`src/rtl/prog_loader.sv`:
```
// prog_loader: boot-time feeder that streams 32-bit words into the core's byte memory
// (big-endian, from address 0) and holds the core in reset until the load completes.
// Optional feature macro: PROG_LOADER_CHECKSUM_EN (running mod-2^32 sum of accepted words).
module prog_loader #(
  parameter int ADDR_W    = 9,
  parameter int MAX_WORDS = 2 ** (ADDR_W - 2)
) (
  input  logic              clk,
  input  logic              reset,
  input  logic              start,
  input  logic              in_valid,
  input  logic [31:0]       in_data,
  input  logic              in_last,
  output logic              in_ready,
  output logic              mem_we,
  output logic [ADDR_W-1:0] mem_addr,
  output logic [7:0]        mem_wdata,
  output logic              cpu_reset,
  output logic              busy,
  output logic              done,
  output logic              error,
  output logic [ADDR_W-2:0] word_count,
  output logic [31:0]       checksum
);

  typedef enum logic [2:0] {IDLE, ACCEPT, WRITE, DONE, ERR} state_t;

  localparam logic [ADDR_W-2:0] WC_MAX = (ADDR_W-1)'(MAX_WORDS);

  state_t            state, state_d;
  logic [ADDR_W-1:0] ptr;
  logic [1:0]        bc;
  logic [31:0]       data_q;
  logic              last_q;
  logic              hs;
  logic              arm;

  // Big-endian byte lane: index 0 is the most significant byte.
  function automatic logic [7:0] byte_sel(input logic [31:0] w, input logic [1:0] idx);
    logic [7:0] b;
    case (idx)
      2'd0:    b = w[31:24];
      2'd1:    b = w[23:16];
      2'd2:    b = w[15:8];
      default: b = w[7:0];
    endcase
    return b;
  endfunction

  assign in_ready = (state == ACCEPT);
  assign hs       = in_ready & in_valid;
  assign arm      = start & ((state == IDLE) | (state == DONE));

  always_comb begin
    state_d = state;
    case (state)
      IDLE, DONE: if (start)    state_d = ACCEPT;
      ACCEPT:     if (in_valid) state_d = WRITE;
      WRITE: begin
        if (bc == 2'd3) begin
          if (last_q)                    state_d = DONE;
          else if (word_count == WC_MAX) state_d = ERR;
          else                           state_d = ACCEPT;
        end
      end
      ERR:     state_d = ERR;
      default: state_d = IDLE;
    endcase
  end

  // Outputs are registered from the next state so they line up with the state register.
  always_ff @(posedge clk or posedge reset) begin
    if (reset) begin
      state      <= IDLE;
      bc         <= '0;
      ptr        <= '0;
      word_count <= '0;
      mem_we     <= 1'b0;
      mem_addr   <= '0;
      mem_wdata  <= '0;
      cpu_reset  <= 1'b1;
      busy       <= 1'b0;
      done       <= 1'b0;
      error      <= 1'b0;
    end else begin
      state     <= state_d;
      cpu_reset <= (state_d != DONE);
      busy      <= (state_d == ACCEPT) || (state_d == WRITE);
      done      <= (state_d == DONE);
      error     <= (state_d == ERR);
      mem_we    <= (state_d == WRITE);
      if (arm) begin
        ptr        <= '0;
        word_count <= '0;
      end
      if (hs) begin
        bc         <= 2'd0;
        word_count <= word_count + (ADDR_W-1)'(1);
        mem_addr   <= ptr;
        mem_wdata  <= in_data[31:24];
      end else if (state == WRITE) begin
        bc <= bc + 2'd1;
        if (bc != 2'd3) begin
          mem_addr  <= mem_addr + ADDR_W'(1);
          mem_wdata <= byte_sel(data_q, bc + 2'd1);
        end else begin
          ptr <= ptr + ADDR_W'(4);
        end
      end
    end
  end

  // Word payload carries no reset; it is only read after a handshake has loaded it.
  always_ff @(posedge clk) begin
    if (hs) begin
      data_q <= in_data;
      last_q <= in_last;
    end
  end

`ifdef PROG_LOADER_CHECKSUM_EN
  always_ff @(posedge clk or posedge reset) begin
    if (reset)    checksum <= '0;
    else if (arm) checksum <= '0;
    else if (hs)  checksum <= checksum + in_data;
  end
`else
  assign checksum = 32'h0;
`endif

endmodule

```
`config.mk`:
```
export PLATFORM = asap7
export DESIGN_NAME = prog_loader
export DESIGN_NICKNAME = d
export VERILOG_FILES = /design/src/rtl/prog_loader.sv
export SDC_FILE = /design/constraint.sdc
export NUM_CORES = 1
export LEC_CHECK = 0
export BUFFER_PORTS_ARGS = -buffer_cell BUFx4_ASAP7_75t_R
export CAP_MARGIN = 15
export CORE_MARGIN = 1.2
export CORE_UTILIZATION = 51
export CORNER = WC
export DETAILED_ROUTE_END_ITERATION = 16
export MAX_ROUTING_LAYER = M5
export PLACE_DENSITY = 0.77
export SYNTH_ARGS = -nofsm -noshare
export SYNTH_HDL_FRONTEND = slang
export SYNTH_SLANG_ARGS = --single-unit
export TNS_END_PERCENT = 50
```
`constraint.sdc`:
```
# times in ps, capacitances in fF
create_clock -name clk -period 870 [get_ports clk]
set_clock_uncertainty 15 [all_clocks]
set_input_delay 130.5 -clock clk [delete_from_list [all_inputs] [get_ports clk]]
set_output_delay 130.5 -clock clk [all_outputs]
set_load 5 [all_outputs]
```
# Yosys cells after proc, flatten, opt, wreduce, memory -nomap -nowiden
# Index checks and enable logic that the tools add are counted.
# op_classes
add_sub_neg	4
n_mul	0
div	0
order_cmp	0
eq_ne	14
n_shift	0
mux	21
bitwise	3
reduce_logical	8
# op_table
op	count
$mux W9	7
$mux W8	5
$pmux W8 S3	1
$mux W3	5
$eq A3 B2 Y1 const B	4
$pmux W3 S4	1
$add A9 B1 Y9 const B	1
$add A9 B3 Y9 const B	1
$add A8 B1 Y8 const B	1
$eq A8 B8 Y1 const B	1
$eq A3 B1 Y1 const B	2
$eq A3 B3 Y1 const B	2
$reduce_bool A2 Y1	3
$eq A2 B2 Y1 const B	2
$mux W2	2
$logic_not A3 Y1	1
$ne A3 B2 Y1 const B	1
$add A2 B1 Y2 const B	1
$and A1 B1 Y1	2
$eq A2 B1 Y1 const B	1
$logic_not A2 Y1	1
$ne A2 B2 Y1 const B	1
$reduce_and A2 Y1	1
$reduce_or A2 Y1	1
other kinds (2)	2
# totals
ff_bits	77
latch_bits	0
ramBits	0
romBits	0
input_bits	37
output_inout_bits	63
mem_count	0

# Longest topological paths before layout
# Gate-level depths: netlist of the first run.
# depth
word_depth	7
ltp_mapped	9
depth_no_buf	5

# Least setup slack after synthesis of the first run
# OpenSTA, ideal clock, no wires.
# synth_path
kind	reg-to-reg
from	register error (netlist name)
to	register mem_addr[8]
setup_ps	40.2
t_arrival_ps	419.7
t_required_ps	814.8
slack_ps	395.0
path_stages_with_launch	9
path_buffers	3
synth_period_minus_slack_ps	475.0
cell_sequence	DFFASRHQNx1 > INVx4 > OR5x1 > BUFx6f > OA21x2 > BUFx6f > BUFx3 > AND3x1 > OAI22x1
# synth_rtl
item	line	rtl
end signal: assignment	99	mem_addr <= ptr;
end signal: assignment	104	mem_addr <= mem_addr + ADDR_W'(1);
end: declaration	16	output logic [ADDR_W-1:0] mem_addr,

==> results of run 1 <==
## state kept, by name (all words and copies together), names as in the netlist
register / cells
last_q: 1
error: 1
done: 1
state: 2
mem_we: 1
word_count: 8
bc: 2
busy: 1
mem_addr: 9
data_q: 32
ptr: 9
mem_wdata: 8
cpu_reset: 1
## per-layer routing
layer	routed length, um	vias up
M1	-	1558
M2	434	2140
M3	497	215
M4	109	58
M5	61	0
M6	0	0
M7	0	-
## through the flow
| stage | area [um^2] | worst slack (ps) | util (%) |
|---|---|---|---|
| 2_1_floorplan | 61.3 | 395 | - |
| 3_3_place_gp | 66.1 | 325 | 60.8 |
| 3_5_place_dp | 66.1 | 318 | 60.8 |
| 4_1_cts | 67.8 | 310 | 62.5 |
| 5_1_grt | 67.8 | 292 | 62.5 |
| 6_report | 67.8 | 303 | 62.5 |
## final cells by class
type                       instances  area (um^2)  share of cell area [%]
tap                               76         2.22                    3.27
inverter                          68         3.08                    4.54
sequential                        76         25.9                    38.2
clock inverter                     3        0.190                   0.279
clock buffer                      13         1.56                    2.30
tie                               75         3.28                    4.84
multi-input combinational        241         24.3                    35.9
timing repair buffer              72         7.25                    10.7
## worst reg2reg max path: stages, from the launching register on
cell and delay (ps):
DFFASRHQNx1 138, INVx4 27, OR5x1 109, OA21x2 86
NAND2x2 106, OA22x2 62
## power groups by stage
| stage | combinational (mW) | sequential (mW) | clock [mW] |
|---|---|---|---|
| floorplan | 0.188 | 0.158 | 0 |
| global placement | 0.215 | 0.164 | 0 |
| detailed placement | 0.218 | 0.165 | 0 |
| CTS | 0.218 | 0.162 | 0.0537 |
| global route | 0.229 | 0.165 | 0.0564 |
| finish | 0.218 | 0.162 | 0.0534 |
## kinds of logic (layout without fill, tap and decap cells)
group,after synthesis,count (layout),share of synthesized area (%)
other,2,75,0.150
buffers and inverters,129,156,13.4
AOI/OAI and AO/OA,120,120,22.4
and+or+nand+nor,117,117,18.4
DFF,76,76,44.6
xor gates and xnor gates,4,4,1.10
## worst paths after layout
| kind | from | to | slack [ps] | depth (start not counted) |
|---|---|---|---|---|
| worst max-delay path | error$_DFF_PP0_ | mem_addr[7]$_DFFE_PP0P_ | 303 | 5 |
| max in group asynchronous | reset | ptr[3]$_DFF_PP0_ | 620 | 3 |
| min in group clk | in_data[12] | data_q[12]$_DFFE_PP_ | 52 | 2 |
| worst max register to register | error$_DFF_PP0_ | mem_addr[7]$_DFFE_PP0P_ | 303 | 5 |
| worst min-delay path | reset | busy$_DFF_PP0_ | 46 | 2 |
| worst min register to register | data_q[29]$_DFFE_PP_ | data_q[29]$_DFFE_PP_ | 62 | 1 |
## Yosys cell counts, drive strengths merged
cell,number
INV,68
BUF,61
DFFASRHQN,43
AO21,38
DFFHQN,33
NAND2,28
OAI21,26
OA211,21
AND2,20
NOR2,19
AND3,13
OR3,13
OA21,12
AND4,11
AOI21,11
OR4,7
OAI22,6
AO32,3
OR2,3
OR5,2
XNOR2,2
XOR2,2
AND5,1
AOI211,1
AOI22,1
OA22,1
TIEHI,1
TIELO,1
==> impl_metrics.ini, run 1 <==
[outcome]
status = finished clean

[timing]
holdWs_ps = 46.5
drv_slew = 0
setup_tns_ps = 0
timing.slew.headroom_pct = 22.7
worst-slew-pin-transition_ps = 247
rsz0062_at_grt = false
clock.fmax_mhz = 1760
finalCritPeriodShare_pct = 65.2
hold_viol = 0
timing.final.crit_period_ps = 567
setup-violations-final = 0

[floorplan]
initial_core_util_pct = 53.5
die_x_um = 13.1
ios = 100
core_um2 = 109
fp.dieArea_um2 = 171
row_count = 38
die-height_um = 13.1

[synthesis]
ys_top_cells_by_area = DFFASRHQNx1, DFFHQNx1, BUFx2
yosysSeqAreaShare_pct = 44.6
yosysTopAreaCell = DFFASRHQNx1
synth_top_area_share_pct = 28.0
ys_warn_count = 1
syn_area_um2 = 58.1
ys_ff_latch = 76
synth_cell_types = 35
syn_inst = 448
synth_area_per_cell_um2 = 0.130

[final_layout]
stdcell_count = 624
area_growth_syn_to_layout_pct = 16.7
diodes = 0
layout-drive-gt1-share_pct = 28.6
fillerInstances = 610
finalNetCount = 580
final_cell_mix = BUFx4, INVx1, DFFASRHQNx1, TIEHIx1, AO21x1
layout_commonest_cell = BUFx4

[worst_setup_path]
cp-start-kind = flip-flop
path_class = reg2reg
worstPathArrival_ps = 624
critPathTopFamily = simple AND/OR/NAND/NOR gates
critPathSlowestCell = DFFASRHQNx1
cpPeakStageDelay_ps = 138
end_kind = flip-flop
cp_cell_sequence = INVx4, OR5x1, OA21x2, NAND2x2, OA22x2
required_ps = 927
crit_fanout = 19
crit_buf_inv = 1

[placed_design]
hpwl_um = 839
dpl.cell_count = 608
place_congestion = 0.596
portBuffers = 67

[power]
p_leak_nw = 720
p_total_mw = 0.433
p_sw_mw = 0.176
ir_drop_mv = 2.95
clkPwrFrac_pct = 12.3
power_frac_comb_pct = 50.3
internal_power_mw = 0.257
p_seq_share_pct = 37.4
powerDensity_nw_per_um2 = 6390
swShare_pct = 40.6

[drt]
ant_nets = 0
via_per_inst = 6.36
wl_um = 1100
route.detailed.drc = 0
vias = 3971
wl_per_cell_um = 1.77
first_pass_iters = 3
drt_iter0_markers = 106

[grt]
busiest_layer = M2
grt_max_degree = 66
grtUsageTotal_pct = 10.5
grt_pass1_vias = 3848
m2_usage_pct = 18.3
overflow = 0
use_m4_pct = 3.13
gr-usage-m3_pct = 14.9
grt_first_pass_wirelength_um = 1760

[cts]
cts_root_buf = BUFx2
clock_path_buffers = 2
clk_pin_slew_worst_paths_ps = 60
cts_max_level = 3
clk_latency_ps = 98
numCtsBuffers = 9
cts_sinks = 76
ctsHoldBuffers = 0
cts_tree = built
post-cts-setup-buffers = 0
cts_resized = 0

[flow_run]
maxCapViolCount = 0

[worst_hold_path]
hp-class = in2async
(Power assumes the default switching activity.)
==> run 2, diff against run 1 <==
- ABC_AREA: unset -> 1
- PLACE_DENSITY: 0.77 -> 0.76
- clock period: 870 -> 590 ps (I/O delays scaled with it)
==> impl_metrics.ini, run 2 <==
[cts]
post-cts-setup-buffers = 0
numCtsBuffers = 9
cts_root_buf = BUFx4
cts_max_level = 3
ctsHoldBuffers = 0
clk_pin_slew_worst_paths_ps = 37
cts_sinks = 76
cts_resized = 0
clock_path_buffers = 2
cts_tree = built
clk_latency_ps = 93

[synthesis]
synth_top_area_share_pct = 26.3
ys_top_cells_by_area = DFFASRHQNx1, DFFHQNx1, OAI21x1
synth_area_per_cell_um2 = 0.132
synth-compound-area-share_pct = 22.6
ys_ff_latch = 76
synth_comb_area_leader = compound AO/OA/AOI/OAI gates
yosysMostFrequentCell = INVx1
syn_area_um2 = 62.0
ys_warn_count = 1
yosysTopAreaCell = DFFASRHQNx1
synth-simple-area-share_pct = 20.8
synth_flop_cell = DFFASRHQNx1
synth_fa_ha_area_share_pct = 0
yosysSeqAreaShare_pct = 41.8
synthArstFlopShare_pct = 56.6
synth-xor-area-share_pct = 2.07
syn_inst = 469
synth_cell_types = 36
synth.cells.most_frequent = INVx1, NOR2x1, BUFx2, DFFASRHQNx1, OAI21x1

[floorplan]
fp.dieArea_um2 = 180
ios = 100
die-height_um = 13.4
initial_core_util_pct = 52.3
row_count = 40
die_x_um = 13.4
core_um2 = 118

[worst_setup_path]
worstPathArrival_ps = 586
crit_fanout = 58
cp-start-kind = flip-flop
required_ps = 633
end_kind = flip-flop
path_class = reg2reg

[final_layout]
largest_reg_flops = 32
finalNetCount = 610
layout_commonest_cell = BUFx4
stdcell_area_um2 = 72.3
top_register = data_q
fillerInstances = 657
layout-drive-gt1-share_pct = 25.8
area_growth_syn_to_layout_pct = 16.7
largestRegisters = data_q (32), mem_addr (9), ptr (9)
final_cell_mix = BUFx4, INVx1, NOR2x1
diodes = 0

[timing]
setup-violations-final = 0
clock.fmax_mhz = 1840
setup_tns_ps = 0
hold_viol = 0
worst-slew-pin-transition_ps = 246
holdWs_ps = 21.9
drv_slew = 0
timing.final.crit_period_ps = 543
rsz0062_at_grt = false
timing.slew.headroom_pct = 23.1
finalCritPeriodShare_pct = 92.1

[grt]
grt_pass1_vias = 3960
grt_max_degree = 59
grt_first_pass_wirelength_um = 1890
grtUsageTotal_pct = 10.6
overflow = 0

[drt]
wl_per_cell_um = 1.74
drt_iter0_markers = 97
vias = 3980
ant_nets = 0
route.detailed.drc = 0
via_per_inst = 6.05
first_pass_iters = 2
wl_um = 1150

[power]
ir_drop_mv = 4.20
p_total_mw = 0.628
powerDensity_nw_per_um2 = 8680
p_leak_nw = 765

[outcome]
status = finished clean

[placed_design]
hpwl_um = 869
place_congestion = 0.572
portBuffers = 67
place_area_um2 = 70.4

[worst_hold_path]
hp-class = in2reg

[flow_run]
maxCapViolCount = 0
## run 2: cell families after synthesis
kind of cell / Yosys count
AND/OR/NAND/NOR: 132
XOR/XNOR: 8
AO/OA/AOI/OAI: 126
flip-flops: 76
buffers and inverters: 125
other: 2
## run 2: critical path, stage by stage (launching register included)
cell         delay [ps]
DFFASRHQNx1         145
NAND3x2              33
NOR2x1               50
BUFx3               137
AND2x2               72
AOI21x1              19
OAI21x1              24
## run 2: area by class of cell
class                           instances  area, um^2  share of cell area [%]
Multi-Input combinational cell        266        28.2                    39.0
Sequential cell                        76        25.9                    35.8
Timing Repair Buffer                   74        7.41                    10.2
Inverter                               71        3.30                    4.56
Tie cell                               75        3.28                    4.54
Tap cell                               80        2.33                    3.23
Clock buffer                           14        1.75                    2.42
Clock inverter                          2       0.160                   0.222
## run 2: report_power, final
part	internal (mW)	switching (mW)	leakage (nW)
combinational	0.132	0.200	545
sequential	0.179	0.0307	187
clock	0.0439	0.0410	33.4
total	0.355	0.272	765
## run 2: worst paths after layout
kind	startpoint	to	slack, ps	depth (start not counted)
min reg2reg	ptr[1]$_DFFE_PP0P_	ptr[1]$_DFFE_PP0P_	73	1
min	in_data[1]	data_q[1]$_DFFE_PP_	22	2
max reg2reg	error$_DFF_PP0_	mem_wdata[4]$_DFFE_PP0P_	47	6
max	error$_DFF_PP0_	mem_wdata[4]$_DFFE_PP0P_	47	6
min in group asynchronous	reset	word_count[0]$_DFFE_PP0P_	40	2
max in group asynchronous	reset	mem_wdata[3]$_DFFE_PP0P_	368	3
## run 2: stage by stage
stage	setup slack, ps	cells	util, %
2_1_floorplan	135	542	-
3_5_place_dp	53.7	642	59.5
6_report	46.8	658	61.1
3_3_place_gp	66.0	642	59.5
4_1_cts	47.5	658	61.1
5_1_grt	21.5	658	61.1
## run 2: per-layer routing
metal / vias up / part of all wire [%] / global-route usage (%) / routed length (um)
M1: 1588 / - / - / -
M2: 2117 / 39 / 18.4 / 447
M3: 215 / 48 / 15.9 / 552
M4: 60 / 8.4 / 2.31 / 96
M5: 0 / 4.4 / 3.44 / 50
M6: 0 / 0 / - / 0
M7: - / 0 / - / 0
==> run 3, diff against run 2 <==
- CORE_ASPECT_RATIO: unset -> 0.5
- clock period: 590 -> 660 ps (I/O delays scaled with it)
==> impl_metrics.ini, run 3 (synthesized netlist as in run 2, its figures left out) <==
[outcome]
status = finished clean

[power]
power_frac_comb_pct = 51.8
swShare_pct = 42.6
clkPwrFrac_pct = 14.9
p_total_mw = 0.566
p_seq_share_pct = 33.3
p_leak_nw = 766
internal_power_mw = 0.324
p_sw_mw = 0.241
powerDensity_nw_per_um2 = 7900
ir_drop_mv = 3.77

[timing]
rsz0062_at_grt = false
hold_viol = 0
clock.fmax_mhz = 1730
setup_tns_ps = 0
timing.slew.headroom_pct = 20.4
worst-slew-pin-transition_ps = 255
finalCritPeriodShare_pct = 87.8
drv_slew = 0
setup-violations-final = 0
timing.final.crit_period_ps = 580

[worst_setup_path]
end_kind = flip-flop
rrSetupSlack_ps = 80
cpPeakStageDelay_ps = 139
path_class = reg2reg
critPathTopFamily = buffers and inverters
crit_buf_inv = 2
cp_cell_sequence = INVx2, NAND3x2, NOR2x1, BUFx3, AND2x2, AOI21x1, OAI21x1
crit_fanout = 54
required_ps = 703
cp-start-kind = flip-flop
worstPathArrival_ps = 623
critPathSlowestCell = DFFASRHQNx1

[grt]
grt_pass1_vias = 3911
grtUsageTotal_pct = 9.92
grt_first_pass_wirelength_um = 1810
grt_max_degree = 55
overflow = 0

[final_layout]
layout_commonest_cell = BUFx4
largestRegisters = data_q (32), mem_addr (9), ptr (9)
largest_reg_flops = 32
final_cell_mix = BUFx4, INVx1, NOR2x1
diodes = 0
finalNetCount = 607
seqCellArea_um2 = 25.9
multi_input_area_um2 = 28.2
top_register = data_q
area_growth_syn_to_layout_pct = 15.6
layout-drive-gt1-share_pct = 25.2
stdcell_count = 631
fillerInstances = 637
fin_util_pct = 61.1

[drt]
via_per_inst = 6.31
route.detailed.drc = 0
wl_per_cell_um = 1.73
drt_iter0_markers = 62
wl_um = 1090
vias = 3980
ant_nets = 0
first_pass_iters = 3

[cts]
post-cts-setup-buffers = 0
clock_path_buffers = 2
numCtsBuffers = 9
ctsHoldBuffers = 0
clk_latency_ps = 92
cts_sinks = 76
cts_max_level = 3
cts_root_buf = BUFx4
cts_tree = built
cts_resized = 0
clk_pin_slew_worst_paths_ps = 37

[floorplan]
row_count = 28
die_x_um = 18.0
core_um2 = 117
initial_core_util_pct = 52.9
fp.dieArea_um2 = 183
ios = 100
die-height_um = 10.2

[worst_hold_path]
hp-class = in2reg

[placed_design]
hpwl_um = 830
place_congestion = 0.573
dpl.cell_count = 615
portBuffers = 67

[flow_run]
maxCapViolCount = 0
## run 3: cell type report
cell class / instances / area share [%]
inverters: 71 / 4.60
repair buffers: 71 / 9.97
well taps: 56 / 2.28
flip-flops and latches: 76 / 36.2
clock buffers: 13 / 2.77
tie cells: 75 / 4.58
multi-input cells: 266 / 39.3
clock inverters: 3 / 0.265
## run 3: metrics by stage
| stage | area [um^2] | worst slack [ps] | hold slack [ps] |
|---|---|---|---|
| global placement | 69.5 | 102 | 71.4 |
| detailed placement | 69.5 | 93.7 | 71.2 |
| global route | 71.6 | 57.3 | 24.5 |
| CTS | 71.6 | 90.8 | 28.4 |
| finish | 71.6 | 80.4 | 30.9 |
| floorplan | 65.2 | 205 | 68.5 |
## run 3: routing by layer
metal,routed length [um],track usage (%)
M7,0,-
M6,0,-
M5,39,2.26
M4,85,2.37
M3,498,14.4
M2,470,18.2
## run 3: worst paths after layout
path / cells past startpoint / start / end
worst max-delay path: 7 / state[0]$_DFF_PP0_ / mem_wdata[5]$_DFFE_PP0P_
worst min-delay path: 2 / in_data[11] / data_q[11]$_DFFE_PP_
worst max register to register: 7 / state[0]$_DFF_PP0_ / mem_wdata[5]$_DFFE_PP0P_
worst min register to register: 1 / ptr[1]$_DFFE_PP0P_ / ptr[1]$_DFFE_PP0P_
max in group asynchronous: 3 / reset / mem_wdata[1]$_DFFE_PP0P_
min in group asynchronous: 2 / reset / word_count[0]$_DFFE_PP0P_
## run 3: power by group through the flow
| stage | Sequential (mW) | Combinational, mW | Clock (mW) |
|---|---|---|---|
| final | 0.189 | 0.293 | 0.0843 |
| after global routing | 0.192 | 0.309 | 0.0877 |
| after CTS | 0.189 | 0.295 | 0.0849 |
| after detailed placement | 0.192 | 0.294 | 0 |
| after global placement | 0.192 | 0.293 | 0 |
| after floorplan | 0.188 | 0.264 | 0 |
## run 3: worst register-to-register path, stage delays in order (launching register included)
cell	delay [ps]
DFFASRHQNx1	139
INVx2	49
NAND3x2	26
NOR2x1	49
BUFx3	124
AND2x2	101
AOI21x1	18
OAI21x1	25
